<file path="src/rtl/audio_dsm_out.sv">
// Audio output stage: fixed-rate sample capture, soft-mute gain ramp, 2nd-order CIFB delta-sigma.
// Define AUDIO_DSM_DITHER_EN to add a 1-LSB LFSR dither ahead of the modulator.
module audio_dsm_out #(
   parameter int SAMPLE_DIV = 255,
   parameter int INT_W      = 12
) (
   input  logic       clk,
   input  logic       rst_n,
   input  logic [7:0] sample,
   input  logic       enable,
   input  logic       mute,
   output logic       dsm_out,
   output logic       sample_tick,
   output logic       muted
);
   localparam int DIV_W = $clog2(SAMPLE_DIV);
   localparam int SUM_W = INT_W + 2;
   localparam logic [DIV_W-1:0]        DIV_LAST = DIV_W'(SAMPLE_DIV - 1);
   localparam logic [4:0]              GAIN_MAX = 5'd16;
   localparam logic signed [SUM_W-1:0] SAT_HI   = SUM_W'((2 ** (INT_W - 1)) - 1);
   localparam logic signed [SUM_W-1:0] SAT_LO   = -SAT_HI;
   localparam logic signed [SUM_W-1:0] FB_MAG   = SUM_W'(128);

   typedef enum logic [1:0] {
      ST_MUTED     = 2'd0,
      ST_RAMP_UP   = 2'd1,
      ST_RUN       = 2'd2,
      ST_RAMP_DOWN = 2'd3
   } state_t;

   function automatic logic signed [INT_W-1:0] sat(input logic signed [SUM_W-1:0] v);
      logic signed [SUM_W-1:0] c;
      if (v > SAT_HI) c = SAT_HI;
      else if (v < SAT_LO) c = SAT_LO;
      else c = v;
      return c[INT_W-1:0];
   endfunction

   logic [DIV_W-1:0]        div_cnt_q, div_cnt_d;
   logic                    tick_s, tick_q;
   logic [7:0]              hold_q, hold_d;
   logic [4:0]              gain_q, gain_d;
   state_t                  state_q, state_d;
   logic                    muted_q, muted_d;
   logic signed [7:0]       x_q, x_d, xm_s;
   logic signed [8:0]       c_s;
   logic signed [14:0]      prod_s;
   logic signed [SUM_W-1:0] fb_s;
   logic signed [INT_W-1:0] i1_q, i1_d, i2_q, i2_d;
   logic                    dsm_q, dsm_d;

   // Sample-rate divider, capture register and gain scaling
   always_comb begin
      tick_s = (div_cnt_q == DIV_LAST);
      if (tick_s) begin
         div_cnt_d = '0;
         hold_d    = sample;
      end else begin
         div_cnt_d = div_cnt_q + DIV_W'(1);
         hold_d    = hold_q;
      end
      c_s    = $signed({1'b0, hold_q}) - 9'sd128;
      prod_s = 15'(c_s) * 15'($signed({1'b0, gain_q}));
      x_d    = prod_s[11:4];
   end

   // Gain FSM next state; only tick edges move it, so mute glitches between ticks are ignored
   always_comb begin
      state_d = state_q;
      gain_d  = gain_q;
      if (tick_s) begin
         case (state_q)
            ST_MUTED: begin
               if (!mute) state_d = ST_RAMP_UP;
               else       state_d = ST_MUTED;
            end
            ST_RAMP_UP: begin
               if (mute) begin
                  state_d = ST_RAMP_DOWN;
               end else if (gain_q >= GAIN_MAX - 5'd1) begin
                  gain_d  = GAIN_MAX;
                  state_d = ST_RUN;
               end else begin
                  gain_d  = gain_q + 5'd1;
               end
            end
            ST_RUN: begin
               if (mute) state_d = ST_RAMP_DOWN;
               else      state_d = ST_RUN;
            end
            ST_RAMP_DOWN: begin
               if (!mute) begin
                  state_d = ST_RAMP_UP;
               end else if (gain_q <= 5'd1) begin
                  gain_d  = 5'd0;
                  state_d = ST_MUTED;
               end else begin
                  gain_d  = gain_q - 5'd1;
               end
            end
            default: begin
               state_d = ST_MUTED;
               gain_d  = 5'd0;
            end
         endcase
      end else begin
         state_d = state_q;
         gain_d  = gain_q;
      end
   end

   // FSM output, registered alongside the state
   always_comb begin
      muted_d = (state_d == ST_MUTED);
   end

`ifdef AUDIO_DSM_DITHER_EN
   logic [15:0]       lfsr_q, lfsr_d;
   logic signed [8:0] xd_s;

   // Galois LFSR dither source; LSB added to x with clamp at +127
   always_comb begin
      if (lfsr_q[0]) lfsr_d = (lfsr_q >> 1) ^ 16'hB400;
      else           lfsr_d = lfsr_q >> 1;
      xd_s = $signed({x_q[7], x_q}) + $signed({8'd0, lfsr_q[0]});
      if (xd_s > 9'sd127) xm_s = 8'sd127;
      else                xm_s = xd_s[7:0];
   end

   // LFSR register
   always_ff @(posedge clk or negedge rst_n) begin
      if (!rst_n)       lfsr_q <= 16'hACE1;
      else if (!enable) lfsr_q <= 16'hACE1;
      else              lfsr_q <= lfsr_d;
   end
`else
   // Undithered path
   always_comb begin
      xm_s = x_q;
   end
`endif

   // CIFB modulator; i2 integrates the old i1
   always_comb begin
      if (dsm_q) fb_s = FB_MAG;
      else       fb_s = -FB_MAG;
      i1_d  = sat(SUM_W'(i1_q) + SUM_W'(xm_s) - fb_s);
      i2_d  = sat(SUM_W'(i2_q) + SUM_W'(i1_q) - fb_s);
      dsm_d = ~i2_d[INT_W-1];
   end

   // FSM state register
   always_ff @(posedge clk or negedge rst_n) begin
      if (!rst_n) begin
         state_q <= ST_MUTED;
         gain_q  <= 5'd0;
         muted_q <= 1'b1;
      end else if (!enable) begin
         state_q <= ST_MUTED;
         gain_q  <= 5'd0;
         muted_q <= 1'b1;
      end else begin
         state_q <= state_d;
         gain_q  <= gain_d;
         muted_q <= muted_d;
      end
   end

   // Datapath registers; enable=0 clears synchronously
   always_ff @(posedge clk or negedge rst_n) begin
      if (!rst_n) begin
         div_cnt_q <= '0;
         tick_q    <= 1'b0;
         hold_q    <= 8'h80;
         x_q       <= 8'sd0;
         i1_q      <= '0;
         i2_q      <= '0;
         dsm_q     <= 1'b0;
      end else if (!enable) begin
         div_cnt_q <= '0;
         tick_q    <= 1'b0;
         hold_q    <= 8'h80;
         x_q       <= 8'sd0;
         i1_q      <= '0;
         i2_q      <= '0;
         dsm_q     <= 1'b0;
      end else begin
         div_cnt_q <= div_cnt_d;
         tick_q    <= tick_s;
         hold_q    <= hold_d;
         x_q       <= x_d;
         i1_q      <= i1_d;
         i2_q      <= i2_d;
         dsm_q     <= dsm_d;
      end
   end

   assign dsm_out     = dsm_q;
   assign sample_tick = tick_q;
   assign muted       = muted_q;
endmodule

</file>
<file path="config.mk">
export PLATFORM = ihp-sg13g2
export DESIGN_NAME = audio_dsm_out
export DESIGN_NICKNAME = d
export VERILOG_FILES = /design/src/rtl/audio_dsm_out.sv
export SDC_FILE = /design/constraint.sdc
export NUM_CORES = 1
export LEC_CHECK = 0
export ABC_AREA = 1
export BUFFER_PORTS_ARGS = -buffer_cell sg13g2_buf_4
export CELL_PAD_IN_SITES_DETAIL_PLACEMENT = 0
export CELL_PAD_IN_SITES_GLOBAL_PLACEMENT = 2
export CORE_MARGIN = 20
export CORE_UTILIZATION = 40
export DETAILED_ROUTE_END_ITERATION = 10
export GPL_TIMING_DRIVEN = 0
export HOLD_SLACK_MARGIN = 0.02
export PLACE_DENSITY_LB_ADDON = 0.05
export SLEW_MARGIN = 20
export SYNTH_ARGS = -nofsm -noshare
export SYNTH_HDL_FRONTEND = slang
export SYNTH_SLANG_ARGS = --single-unit
</file>
<file path="constraint.sdc">
create_clock -name clk -period 2.27 [get_ports clk]
set_input_delay 0.5675 -clock clk [delete_from_list [all_inputs] [get_ports clk]]
set_output_delay 0.5675 -clock clk [all_outputs]
set_load 0.03 [all_outputs]
</file>
# == Word level (Yosys, flattened, before mapping) ==
# Cells that the tools add are included.
# W data, S select, Z words.
# totals
reg_bits,58
inputBits,12
output_inout_bits,3
word_cells,68
# op_classes
addsub,8
n_mux,31
order_cmp,6
bitwise_logic,1
multipliers,1
reduce_logical,3
eq_ne,8
# op_table
operator,count
$mux W12,6
$mux W8,5
$mux W5,6
$gt A14 B12 Y1 const B,2
$lt A14 B12 Y1 const B,2
$sub A13 B14 Y14,2
$mux W14,1
$add A12 B12 Y13,1
$add A12 B8 Y13,1
$mul A9 B6 Y12,1
$mux W2,6
$pmux W5 S2,1
$sub A8 B8 Y9 const B,1
$add A8 B1 Y8 const B,1
$eq A8 B8 Y1 const B,1
$pmux W2 S4,1
$ne A3 B3 Y1 const B,2
$add A5 B1 Y5 const B,1
$ge A5 B4 Y1 const B,1
$le A5 B1 Y1 const B,1
$mux W1,5
$sub A5 B1 Y5 const B,1
$eq A2 B2 Y1 const B,2
$logic_not A2 Y1,2
other kinds (5),5

# == Logic depth before layout (Yosys ltp) ==
# Gate-level depths: netlist (run 1).
# logic_depth
depth_word,7
mapped_depth,24
ltp_nobuf,23

# == Worst setup path after synthesis (run 1) ==
# OpenSTA, ideal clock, no wires.
# synth_path
path_type,reg-to-reg
start,register gain_q[1]
end,register x_q[7]
arrival_ns,1.688
required_time_ns,2.152
path_buffers,1
synth_period_minus_slack_ns,1.806
path_stages_with_launch,20
setup_slack_ns,0.464
setup_time_ns,0.118
path_cell_list,dfrbpq_1 buf_16 nand2_1 xnor2_1 xnor2_1 xnor2_1 xnor2_1 xnor2_1 xnor2_1 nand2_2 nand2_2 nand2_2 nand2_2 nand2_2 nand2_2 nand2_2 nand3_1 nand2_2 nand2_2 nor2b_2
# synth_between
elab_chain_len,2
# synth_rtl
element,line_no,text
from (decl),42,"logic [4:0] gain_q, gain_d;"
from (signal assigned),164,gain_q <= gain_d;
$mul A9 B6 Y12,63,"prod_s = 15'(c_s) * 15'($signed({1'b0, gain_q}));"
$mux W8,179,end else if (!enable) begin
to (signal assigned),175,x_q <= 8'sd0;
to (signal assigned),183,x_q <= 8'sd0;
to (signal assigned),191,x_q <= x_d;
to (decl),45,"logic signed [7:0] x_q, x_d, xm_s;"
# No other way between the ends.
# A chain may end at the register's enable or synchronous reset.

# == Worst setup path after layout (run 1) ==
# Same ends and word-level chain as after synthesis.

==> impl_metrics.prom, run 1 <==
# TYPE chip_impl_metric gauge
chip_impl_info{name="outcome",value="complete, but fails checks"} 1
chip_impl_info{name="failing_checks",value="fanout limit"} 1
chip_impl_metric{name="port-buffer-count",unit=""} 14
chip_impl_metric{name="routed_wire_length_per_instance",unit="µm"} 20.70
chip_impl_metric{name="crit_required",unit="ps"} 2450
chip_impl_metric{name="fill_cells",unit=""} 1347
chip_impl_metric{name="overall_via_count_from_detail_route",unit=""} 4489
chip_impl_info{name="library_cell_occupying_the_most_area_in_the_post_synthesis_netlist",value="dfrbpq_1"} 1
chip_impl_metric{name="p_leak",unit="µW"} 0.7362
chip_impl_metric{name="pwr_density_cell",unit="nW/µm²"} 557.3
chip_impl_metric{name="worst_setup_hold_path_clk_slew",unit="ps"} 30
chip_impl_metric{name="finalHoldViolations",unit=""} 0
chip_impl_metric{name="setup_violations",unit=""} 0
chip_impl_info{name="tritoncts",value="done"} 1
chip_impl_metric{name="post-layout-total-power",unit="µW"} 5697
chip_impl_metric{name="synth.yosys.seq_area_share",unit="%"} 32.26
chip_impl_info{name="cts.root.buffer_cell",value="buf_8"} 1
chip_impl_metric{name="initial_standard_cell_utilization_of_the_core",unit="%"} 41.48
chip_impl_metric{name="final_critical_path_share_of_the_clock_period",unit="%"} 92.29
chip_impl_info{name="rsz0062_at_grt",value="true"} 1
chip_impl_info{name="largest_cells_by_area_after_synthesis",value="dfrbpq_1 (32%), nand2_1 (12%), xnor2_1 (7.6%)"} 1
chip_impl_metric{name="critPathArrivalTime",unit="ps"} 2280
chip_impl_metric{name="mappedNetlistNets",unit=""} 734
chip_impl_metric{name="max-clock-path-buffers",unit=""} 2
chip_impl_metric{name="cts_hold_repair.buffers",unit=""} 0
chip_impl_metric{name="finalClockSkew",unit="ps"} 14.83
chip_impl_metric{name="grt_max_degree",unit=""} 17
chip_impl_metric{name="grt_pass1_vias",unit=""} 4448
chip_impl_metric{name="floorplan.core_area",unit="µm²"} 21240
chip_impl_metric{name="ios",unit=""} 15
chip_impl_metric{name="detailedRoute.firstPassIterationCount",unit=""} 4
chip_impl_metric{name="post-route-min-period",unit="ps"} 2095
chip_impl_metric{name="syn_avg_cell_area",unit="µm²"} 12.20
chip_impl_metric{name="die_width",unit="µm"} 188.4
chip_impl_metric{name="tritoncts_num_sinks",unit=""} 58
chip_impl_metric{name="final-seq-area",unit="µm²"} 2852
chip_impl_info{name="timing.setup.critical_path_class",value="flip-flop to flip-flop"} 1
chip_impl_metric{name="post_dp_cell_area",unit="µm²"} 9194
chip_impl_metric{name="final_net_count",unit=""} 809
chip_impl_metric{name="ant_nets",unit=""} 0
chip_impl_metric{name="timing.slew.headroom",unit="%"} 90.14
chip_impl_metric{name="core.rowCount",unit=""} 38
chip_impl_metric{name="yosysWarnings",unit=""} 1
chip_impl_metric{name="antenna_found_initial",unit=""} 0
chip_impl_metric{name="fp.dieH",unit="µm"} 188.4
chip_impl_info{name="hold_path.class",value="flip-flop to flip-flop"} 1
chip_impl_metric{name="globalRoute.totalOverflow",unit=""} 0
chip_impl_metric{name="fmaxAchievable",unit="GHz"} 0.4773
chip_impl_metric{name="final_max_slew_viol_count",unit=""} 0
chip_impl_metric{name="synthesis_to_layout_area_growth",unit="%"} 16.07
chip_impl_metric{name="finalWeightedCongestion",unit=""} 0.4794
chip_impl_metric{name="drv_cap",unit=""} 0
chip_impl_metric{name="diodes",unit=""} 0
chip_impl_metric{name="cells_after_synth",unit=""} 722
chip_impl_metric{name="layoutNonFillerInstCount",unit=""} 801
chip_impl_metric{name="cts-buffers-inserted",unit=""} 17
chip_impl_metric{name="die-area",unit="µm²"} 35490
chip_impl_metric{name="post_synth_num_cell_types",unit=""} 34
chip_impl_metric{name="taps",unit=""} 0
chip_impl_metric{name="final_core_util",unit="%"} 48.15
chip_impl_metric{name="layout-drive-gt1-share",unit="%"} 12.73
chip_impl_metric{name="critPathMaxFanout",unit=""} 8
chip_impl_metric{name="drt_wl_total",unit="µm"} 16580
chip_impl_info{name="setup.worst_path.start_class",value="flip-flop"} 1
chip_impl_metric{name="timing.setup.tns",unit="ps"} 0
chip_impl_metric{name="h-tree-depth",unit=""} 4
chip_impl_info{name="setup.worst_path.end_class",value="flip-flop"} 1
chip_impl_metric{name="dpl.hpwl",unit="µm"} 13200
chip_impl_metric{name="route.detailed.drc",unit=""} 0
chip_impl_metric{name="synth.cell_area",unit="µm²"} 8809
chip_impl_metric{name="footprint_of_the_multi_input_gates",unit="µm²"} 5138
chip_impl_metric{name="detail_route.iter0.violations",unit=""} 172
chip_impl_metric{name="clk_latency_worst_skew_pair",unit="ps"} 300
chip_impl_metric{name="viasPerCell",unit=""} 5.604
chip_impl_metric{name="power.ir.vdd_worst",unit="mV"} 32.02
chip_impl_metric{name="gr-usage-all-layers",unit="%"} 6.357
chip_impl_metric{name="synth_top_area_share",unit="%"} 32.26
chip_impl_metric{name="drv_fanout",unit=""} 1
chip_impl_metric{name="worst-slew-pin-transition",unit="ps"} 247.2
chip_impl_metric{name="ys_seq_elements",unit=""} 58
chip_impl_metric{name="numPlacedInstances",unit=""} 761
chip_impl_metric{name="finish.instance_area",unit="µm²"} 10220
chip_impl_metric{name="grt_first_pass_wirelength",unit="µm"} 26270
[flip-flops by register name, summed over array words and instances (netlist names)]
register,cells
sample_tick,1
state_q,2
div_cnt_q,8
dsm_out,1
i2_q,12
hold_q,8
muted,1
gain_q,5
i1_q,12
x_q,8
[cell families after synthesis]
group	synth area share, %
simple gates	32.01
buf+inv	9.970
compound gates	11.92
xor+xnor	13.84
flops	32.26
[Yosys cell counts]
cell type,count
nand2b_2,2
nand2_1,147
nand2_2,20
nand2b_1,28
buf_2,5
a21oi_2,2
buf_16,1
a22oi_1,10
nor2b_1,19
nand3b_1,1
or2_1,1
inv_8,1
a21oi_1,46
buf_4,2
inv_2,2
inv_1,106
dfrbpq_1,58
a21o_1,5
xor2_1,38
xnor2_1,46
buf_8,4
nor2_1,50
inv_4,1
nor3_1,17
buf_1,6
nand4_1,3
o21ai_1,46
nor4_1,2
and2_1,4
a221oi_1,1
and4_1,1
nand3_1,45
nor2b_2,1
or4_1,1
[per-layer routing]
layer | vias up | wire length [µm] | GRT usage (%)
Metal3 | 69 | 6512 | 9.269
Metal4 | 0 | 479 | 0.03759
Metal1 | 2474 | - | -
Metal5 | - | 0 | 0
Metal2 | 1946 | 9592 | 17.02
[cell type report]
class | count | area share, %
clock inverters | 6 | 0.3194
inverters | 110 | 6.087
repair buffers | 56 | 5.590
plain buffers | 18 | 2.520
clock buffers | 17 | 7.329
multi-input cells | 536 | 50.26
flip-flops and latches | 58 | 27.90
[per-stage QoR]
| stage | setup WS (ps) | hold slack (ps) |
|---|---|---|
| after floorplan | 463.9 | 259.4 |
| after detailed placement | -57.88 | 282.0 |
| after global placement | 166.1 | 279.6 |
| after global routing | -38.70 | 312.4 |
| after CTS | 6.816 | 291.2 |
| final | 174.9 | 291.1 |
[what timing repair did]
| item | CTS | global route |
|---|---|---|
| setup buffers | 2 | 15 |
| pin swaps | 2 | 19 |
| endpoints found under the setup margin | 11 | 22 |
| resized for setup | 2 | 32 |
[power by group]
part / switching (µW) / internal (µW)
combinational: 1390 / 1080
clock: 406 / 1060
sequential: 82.5 / 1680
[critical path, stage by stage, from the launching register on]
cell and delay, ps:
dfrbpq_2 210, buf_16 80, buf_4 110, nand2_2 80, inv_4 30, nand2_2 60, nand3_1 70, nand3_1 190
nand3_1 90, inv_1 40, o21ai_1 170, nor2_2 80, o21ai_1 150, nand2_2 80, nand2_2 50, nand2_2 60
nand2_2 40, nand2_2 50, nand2_2 40, nand2_2 50, nand3_1 70, nand2_2 50, nand2_2 30, nor2b_2 90
[final timing paths]
kind	startpoint	endpoint	slack [ps]	depth (start not counted)
hold / removal	div_cnt_q[0]$_DFF_PN0_	div_cnt_q[0]$_DFF_PN0_	290	1
hold reg to reg	div_cnt_q[0]$_DFF_PN0_	div_cnt_q[0]$_DFF_PN0_	290	1
setup / recovery	gain_q[1]$_DFFE_PN0P_	x_q[7]$_DFF_PN0_	170	23
setup reg to reg	gain_q[1]$_DFFE_PN0P_	x_q[7]$_DFF_PN0_	170	23
max in group asynchronous	rst_n	x_q[1]$_DFF_PN0_	980	4
min in group asynchronous	rst_n	x_q[4]$_DFF_PN0_	480	1
[layout by cell type, fill, tap and decap left out, types with 4 or more instances in the layout]
master    netlist  layout
xnor2_1        46      46
nand3_1        45      45
a21oi_2         2       4
o21ai_1        46      46
nand2_2        20      25
dfrbpq_1       58      52
buf_8           4       5
buf_16          1      17
nor2_2          0       4
buf_2           5       8
a22oi_1        10      10
buf_4           2      24
dfrbpq_2        0       6
and2_1          4       4
inv_1         106     111
xor2_1         38      38
nor2_1         50      46
a21o_1          5       5
a21oi_1        46      44
nand2b_1       28      27
buf_1           6      37
nor2b_1        19      19
nor3_1         17      17
nand2_1       147     142
No activity file was read; power rests on OpenSTA's default activity.
==> inputs of run 2 (changes only) <==
- CELL_PAD_IN_SITES_DETAIL_PLACEMENT: 0 -> not set
- CELL_PAD_IN_SITES_GLOBAL_PLACEMENT: 2 -> not set
- CORE_UTILIZATION: 40 -> 53
==> impl_metrics.prom, run 2 (synthesis gave the netlist of run 1 again) <==
# TYPE chip_impl_metric gauge
chip_impl_metric{name="grt_pass1_vias",unit=""} 4346
chip_impl_metric{name="post-route-min-period",unit="ps"} 2118
chip_impl_metric{name="fp.dieH",unit="µm"} 168.9
chip_impl_metric{name="drv_fanout",unit=""} 1
chip_impl_metric{name="die_width",unit="µm"} 168.9
chip_impl_metric{name="critPathMaxFanout",unit=""} 8
chip_impl_metric{name="grt_first_pass_wirelength",unit="µm"} 24550
chip_impl_metric{name="pwr_density_cell",unit="nW/µm²"} 505.8
chip_impl_info{name="setup.worst_path.end_class",value="flip-flop"} 1
chip_impl_metric{name="final_critical_path_share_of_the_clock_period",unit="%"} 93.32
chip_impl_info{name="crit_start",value="i1_q[5]$_DFF_PN0_"} 1
chip_impl_info{name="mostFrequentLayoutCells",value="nand2_1 (140), inv_1 (111), dfrbpq_1 (54), nor2_1 (50)"} 1
chip_impl_metric{name="detailedRoute.firstPassIterationCount",unit=""} 4
chip_impl_info{name="tritoncts",value="done"} 1
chip_impl_metric{name="detail_route.iter0.violations",unit=""} 186
chip_impl_metric{name="diodes",unit=""} 0
chip_impl_metric{name="drt_wl_total",unit="µm"} 15090
chip_impl_metric{name="ios",unit=""} 15
chip_impl_info{name="top_regs",value="i1_q x12, i2_q x12"} 1
chip_impl_metric{name="critPathArrivalTime",unit="ps"} 2320
chip_impl_info{name="timing.setup.critical_path_class",value="flip-flop to flip-flop"} 1
chip_impl_info{name="setup.worst_path.start_class",value="flip-flop"} 1
chip_impl_metric{name="antenna_found_initial",unit=""} 0
chip_impl_metric{name="critical_path_buf_inv_count",unit=""} 5
chip_impl_metric{name="initial_standard_cell_utilization_of_the_core",unit="%"} 54.90
chip_impl_metric{name="clk_latency_worst_skew_pair",unit="ps"} 330
chip_impl_metric{name="layoutNonFillerInstCount",unit=""} 803
chip_impl_metric{name="numPlacedInstances",unit=""} 761
chip_impl_metric{name="worst_hold_slack_across_all_endpoints",unit="ps"} 291.3
chip_impl_metric{name="taps",unit=""} 0
chip_impl_metric{name="h-tree-depth",unit=""} 4
chip_impl_info{name="final_common_cell",value="nand2_1"} 1
chip_impl_metric{name="p_leak",unit="µW"} 0.4375
chip_impl_metric{name="setup_violations",unit=""} 0
chip_impl_metric{name="cts_hold_repair.buffers",unit=""} 0
chip_impl_metric{name="grt_max_degree",unit=""} 17
chip_impl_metric{name="final_net_count",unit=""} 811
chip_impl_metric{name="overall_via_count_from_detail_route",unit=""} 4562
chip_impl_metric{name="drv_cap",unit=""} 0
chip_impl_metric{name="ant_nets",unit=""} 0
chip_impl_metric{name="crit_required",unit="ps"} 2470
chip_impl_info{name="slowest_stage",value="dfrbpq_1"} 1
chip_impl_info{name="failing_checks",value="fanout limit"} 1
chip_impl_info{name="hold_path.class",value="flip-flop to flip-flop"} 1
chip_impl_metric{name="worst-slew-pin-transition",unit="ps"} 244.4
chip_impl_metric{name="tritoncts_num_sinks",unit=""} 58
chip_impl_metric{name="max-clock-path-buffers",unit=""} 2
chip_impl_metric{name="dpl.hpwl",unit="µm"} 11980
chip_impl_info{name="crit_top_cell",value="nand2_1"} 1
chip_impl_metric{name="globalRoute.totalOverflow",unit=""} 0
chip_impl_metric{name="cts-buffers-inserted",unit=""} 17
chip_impl_metric{name="final_max_slew_viol_count",unit=""} 0
chip_impl_metric{name="route.detailed.drc",unit=""} 0
chip_impl_metric{name="finalClockSkew",unit="ps"} 3.000
chip_impl_metric{name="floorplan.core_area",unit="µm²"} 16050
chip_impl_metric{name="synthesis_to_layout_area_growth",unit="%"} 11.95
chip_impl_metric{name="crit_path_max_cell_delay",unit="ps"} 220
chip_impl_metric{name="finalHoldViolations",unit=""} 0
chip_impl_metric{name="routed_wire_length_per_instance",unit="µm"} 18.79
chip_impl_metric{name="worst-r2r-setup-slack",unit="ps"} 150
chip_impl_info{name="worst_r2r_startpoint",value="i1_q[5]$_DFF_PN0_"} 1
chip_impl_metric{name="timing.slew.headroom",unit="%"} 90.25
chip_impl_metric{name="viasPerCell",unit=""} 5.681
chip_impl_metric{name="die-area",unit="µm²"} 28530
chip_impl_metric{name="timing.setup.tns",unit="ps"} 0
chip_impl_metric{name="finalWeightedCongestion",unit=""} 0.5005
chip_impl_metric{name="gr-usage-all-layers",unit="%"} 7.365
chip_impl_info{name="hold_path_startpoint",value="div_cnt_q[0]$_DFF_PN0_"} 1
chip_impl_metric{name="port-buffer-count",unit=""} 14
chip_impl_info{name="cp_cell_sequence",value="xor2_1, inv_1, nand2_1, inv_1, nor2_1, nor2b_1, a21o_1, nand2b_1, o21ai_1, nand2_1, nand3_1, nand3_1, buf_1, nand2_1, nand3_1, nand2_1, buf_2, buf_4, a21oi_1"} 1
chip_impl_metric{name="power.ir.vdd_worst",unit="mV"} 16.89
chip_impl_metric{name="worst_setup_hold_path_clk_slew",unit="ps"} 30
chip_impl_info{name="largest_delay_share_family_worst_path",value="simple AND/OR/NAND/NOR gates"} 1
chip_impl_metric{name="layout-drive-gt1-share",unit="%"} 11.83
chip_impl_info{name="cts.root.buffer_cell",value="buf_4"} 1
chip_impl_metric{name="core.rowCount",unit=""} 33
chip_impl_info{name="outcome",value="complete, but fails checks"} 1
chip_impl_metric{name="fmaxAchievable",unit="GHz"} 0.4721
[run 2: final cells by class]
type,count,area [µm²]
Inverter,110,622.3
Multi-Input combinational cell,536,5126
Fill cell,889,6185
Timing Repair Buffer,58,582.4
Buffer,18,257.6
Clock buffer,17,391.9
Clock inverter,6,32.66
Sequential cell,58,2849
[run 2: power by group]
group	switching (µW)	internal (µW)	total, µW
clock	297	538	835
sequential	84.6	1680	1760
combinational	1340	1040	2390
total	1730	3260	4990
[run 2: per-stage QoR]
| step | power (µW) | utilization (%) | setup WS, ps | area [µm²] |
|---|---|---|---|---|
| after global routing | 5345 | 61.45 | -23.45 | 9861 |
| final | 4988 | 61.45 | 151.6 | 9861 |
| after CTS | 4867 | 60.00 | 16.09 | 9627 |
| after detailed placement | 3994 | 57.29 | -66.02 | 9194 |
| after global placement | 3904 | 56.16 | 223.5 | 9012 |
| after floorplan | 3545 | - | 463.9 | 8809 |
[run 2: timing repair]
action,4_1_cts,5_1_grt
setup buffers,1,18
gates resized for setup,1,27
endpoints found under the setup margin,9,23
pin swaps,1,14
[run 2: worst paths after layout]
kind / to / depth (start not counted)
max: i2_q[1]$_DFF_PN0_ / 19
min: div_cnt_q[0]$_DFF_PN0_ / 1
max reg2reg: i2_q[1]$_DFF_PN0_ / 19
min reg2reg: div_cnt_q[0]$_DFF_PN0_ / 1
max in group asynchronous: x_q[3]$_DFF_PN0_ / 4
min in group asynchronous: hold_q[7]$_DFFE_PN1P_ / 3
[run 2: layer usage]
layer,GRT usage [%],vias to the layer above,wire [µm],part of all wire (%)
Metal5,0,-,0,0
Metal4,0.2410,0,643,4.3
Metal3,10.18,114,5708,38
Metal2,20.32,1971,8733,58
Metal1,-,2477,-,-
==> inputs of run 3 (changes only) <==
- BUFFER_PORTS_ARGS: -buffer_cell sg13g2_buf_4 -> not set
- CELL_PAD_IN_SITES_DETAIL_PLACEMENT: not set -> 2
- CELL_PAD_IN_SITES_GLOBAL_PLACEMENT: not set -> 2
- CORE_UTILIZATION: 53 -> 40
- DONT_BUFFER_PORTS: not set -> 1
==> impl_metrics.prom, run 3 (synthesis gave the netlist of run 1 again) <==
# TYPE chip_impl_metric gauge
chip_impl_metric{name="taps",unit=""} 0
chip_impl_metric{name="routed_wire_length_per_instance",unit="µm"} 25.24
chip_impl_metric{name="port-buffer-count",unit=""} 0
chip_impl_metric{name="grt_max_degree",unit=""} 59
chip_impl_metric{name="hold-path-cell-count",unit=""} 1
chip_impl_info{name="mostFrequentLayoutCells",value="nand2_1 (135), inv_1 (109), buf_1 (63), dfrbpq_1 (50)"} 1
chip_impl_metric{name="ant_nets",unit=""} 0
chip_impl_metric{name="finalClockSkew",unit="ps"} 15.67
chip_impl_info{name="crit_top_cell",value="nand2_2"} 1
chip_impl_metric{name="crit_path_max_cell_delay",unit="ps"} 190
chip_impl_metric{name="worst-slew-pin-transition",unit="ps"} 311.6
chip_impl_metric{name="die_width",unit="µm"} 188.4
chip_impl_info{name="setup.worst_path.start_class",value="flip-flop"} 1
chip_impl_metric{name="grt_first_pass_wirelength",unit="µm"} 30650
chip_impl_metric{name="ios",unit=""} 15
chip_impl_metric{name="dpl.hpwl",unit="µm"} 15110
chip_impl_info{name="cts.root.buffer_cell",value="buf_8"} 1
chip_impl_metric{name="drv_cap",unit=""} 0
chip_impl_metric{name="overall_via_count_from_detail_route",unit=""} 4758
chip_impl_info{name="largest_delay_share_family_worst_path",value="simple AND/OR/NAND/NOR gates"} 1
chip_impl_info{name="cp_cell_sequence",value="inv_1, nand2b_1, a21oi_2, nand2_2, o21ai_1, nand2_2, nand2_1, nand2_1, nand3_1, nand3_1, nand3_1, nand2_2, o21ai_1, xor2_1, nand3_1, nand2_1, nand2_2, nand2_2, buf_8, o21ai_1"} 1
chip_impl_metric{name="diodes",unit=""} 0
chip_impl_metric{name="dp_slack",unit="ps"} -270.7
chip_impl_info{name="crit_path_end",value="i1_q[1]$_DFF_PN0_"} 1
chip_impl_metric{name="timing.reg2reg.worst_path_depth",unit=""} 20
chip_impl_metric{name="comb_power_share",unit="%"} 45.9
chip_impl_metric{name="tritoncts_num_sinks",unit=""} 58
chip_impl_metric{name="detail_route.iter0.violations",unit=""} 208
chip_impl_metric{name="detailedRoute.firstPassIterationCount",unit=""} 4
chip_impl_metric{name="p_switching",unit="µW"} 2046
chip_impl_metric{name="crit_required",unit="ps"} 2440
chip_impl_metric{name="p_seq_share",unit="%"} 29.7
chip_impl_metric{name="h-tree-depth",unit=""} 4
chip_impl_metric{name="fmaxAchievable",unit="GHz"} 0.4583
chip_impl_metric{name="power.ir.vdd_worst",unit="mV"} 16.43
chip_impl_metric{name="critPathMaxFanout",unit=""} 8
chip_impl_metric{name="final_critical_path_share_of_the_clock_period",unit="%"} 96.13
chip_impl_metric{name="worst_setup_hold_path_clk_slew",unit="ps"} 30
chip_impl_info{name="failing_checks",value="fanout limit"} 1
chip_impl_metric{name="final_max_slew_viol_count",unit=""} 0
chip_impl_metric{name="floorplan.core_area",unit="µm²"} 21240
chip_impl_info{name="hold_path.class",value="flip-flop to flip-flop"} 1
chip_impl_info{name="timing.setup.critical_path_class",value="flip-flop to flip-flop"} 1
chip_impl_metric{name="globalRoute.totalOverflow",unit=""} 0
chip_impl_metric{name="initial_standard_cell_utilization_of_the_core",unit="%"} 41.48
chip_impl_metric{name="clock_power_share",unit="%"} 24.4
chip_impl_metric{name="drt_wl_total",unit="µm"} 20520
chip_impl_info{name="crit_start",value="i1_q[1]$_DFF_PN0_"} 1
chip_impl_metric{name="internal-power",unit="µW"} 3951
chip_impl_metric{name="final_core_util",unit="%"} 48.67
chip_impl_metric{name="p_leak",unit="µW"} 0.7224
chip_impl_info{name="worst_r2r_startpoint",value="i1_q[1]$_DFF_PN0_"} 1
chip_impl_metric{name="setup_violations",unit=""} 0
chip_impl_info{name="final_common_cell",value="nand2_1"} 1
chip_impl_metric{name="post-route-min-period",unit="ps"} 2182
chip_impl_metric{name="route.detailed.drc",unit=""} 0
chip_impl_metric{name="core.rowCount",unit=""} 38
chip_impl_metric{name="fp.dieH",unit="µm"} 188.4
chip_impl_metric{name="max-clock-path-buffers",unit=""} 2
chip_impl_info{name="tritoncts",value="done"} 1
chip_impl_metric{name="timing.critical_path.depth",unit=""} 20
chip_impl_metric{name="clk_latency_worst_skew_pair",unit="ps"} 300
chip_impl_metric{name="critical_path_buf_inv_count",unit=""} 2
chip_impl_info{name="setup.worst_path.end_class",value="flip-flop"} 1
chip_impl_info{name="outcome",value="complete, but fails checks"} 1
chip_impl_metric{name="layout-drive-gt1-share",unit="%"} 12.67
chip_impl_info{name="slowest_stage",value="dfrbpq_1"} 1
chip_impl_metric{name="die-area",unit="µm²"} 35490
chip_impl_info{name="rsz0062_at_grt",value="true"} 1
chip_impl_metric{name="switching_share",unit="%"} 34.12
chip_impl_metric{name="antenna_found_initial",unit=""} 0
chip_impl_metric{name="critPathArrivalTime",unit="ps"} 2350
chip_impl_metric{name="synthesis_to_layout_area_growth",unit="%"} 17.32
chip_impl_metric{name="viasPerCell",unit=""} 5.852
chip_impl_metric{name="grt_pass1_vias",unit=""} 4877
chip_impl_metric{name="gr-usage-all-layers",unit="%"} 7.390
chip_impl_metric{name="cts-buffers-inserted",unit=""} 17
chip_impl_metric{name="timing.slew.headroom",unit="%"} 87.57
chip_impl_metric{name="finalHoldViolations",unit=""} 0
chip_impl_info{name="capture_point_of_the_worst_reg_to_reg_path",value="i1_q[1]$_DFF_PN0_"} 1
chip_impl_metric{name="finalWeightedCongestion",unit=""} 0.4795
chip_impl_metric{name="worst_hold_slack_across_all_endpoints",unit="ps"} 299.2
chip_impl_metric{name="drv_fanout",unit=""} 1
chip_impl_metric{name="final_net_count",unit=""} 821
chip_impl_info{name="top_regs",value="i1_q x12, i2_q x12"} 1
chip_impl_metric{name="pwr_density_cell",unit="nW/µm²"} 580.4
chip_impl_metric{name="timing.final.ws_setup",unit="ps"} 87.87
chip_impl_metric{name="worst-r2r-setup-slack",unit="ps"} 90
## run 3: cell count changes in the layout (fill, tap and decap cells not counted), sizes merged
| cell | before | now |
|---|---|---|
| buf | 93 | 103 |
## run 3: routing by layer
layer | global-route usage, % | vias to the layer above | routed length (µm)
Metal5 | 0 | - | 0
Metal4 | 0 | 0 | 351
Metal3 | 9.894 | 54 | 7376
Metal2 | 20.98 | 2201 | 12790
Metal1 | - | 2503 | -
## run 3: metrics by stage
| stage | area [µm²] | TNS, ps | total power, µW | cells |
|---|---|---|---|---|
| floorplan | 8809 | 0 | 3545 | 722 |
| global placement | 8809 | 0 | 3933 | 722 |
| detailed placement | 8918 | -2895 | 4075 | 737 |
| CTS | 9769 | 0 | 5635 | 767 |
| global route | 10330 | -1414 | 6398 | 813 |
| finish | 10330 | 0 | 5998 | 813 |
## run 3: worst min path at each step
stage                           start                      to  slack [ps]
6_report       div_cnt_q[0]$_DFF_PN0_  div_cnt_q[0]$_DFF_PN0_         300
5_1_grt        div_cnt_q[0]$_DFF_PN0_  div_cnt_q[0]$_DFF_PN0_         330
4_1_cts        div_cnt_q[0]$_DFF_PN0_  div_cnt_q[0]$_DFF_PN0_         300
3_5_place_dp   div_cnt_q[0]$_DFF_PN0_  div_cnt_q[0]$_DFF_PN0_         290
3_3_place_gp   div_cnt_q[0]$_DFF_PN0_  div_cnt_q[0]$_DFF_PN0_         280
2_1_floorplan  div_cnt_q[0]$_DFF_PN0_  div_cnt_q[0]$_DFF_PN0_         260
## run 3: layout make-up
class / instances / area (µm²)
Clock inverter: 6 / 32.66
Sequential cell: 58 / 2856
Timing Repair Buffer: 68 / 615.1
Multi-Input combinational cell: 536 / 5184
Buffer: 18 / 272.2
Clock buffer: 17 / 749.3
Fill cell: 1445 / 10900
Inverter: 110 / 626.0
## run 3: repair_timing
action | CTS | global route
endpoints found under the setup margin | 21 | 25
endpoints found under the hold margin | 0 | 0
pin swaps | 6 | 30
resized for setup | 10 | 50
hold buffers | 0 | 0
setup buffers | 7 | 46
## run 3: power groups by stage
stage               clock (µW)  combinational [µW]  sequential, µW
floorplan                    0                1780            1760
global placement             0                2150            1780
detailed placement           0                2290            1790
CTS                       1490                2370            1780
global route              1540                3060            1800
finish                    1460                2750            1780
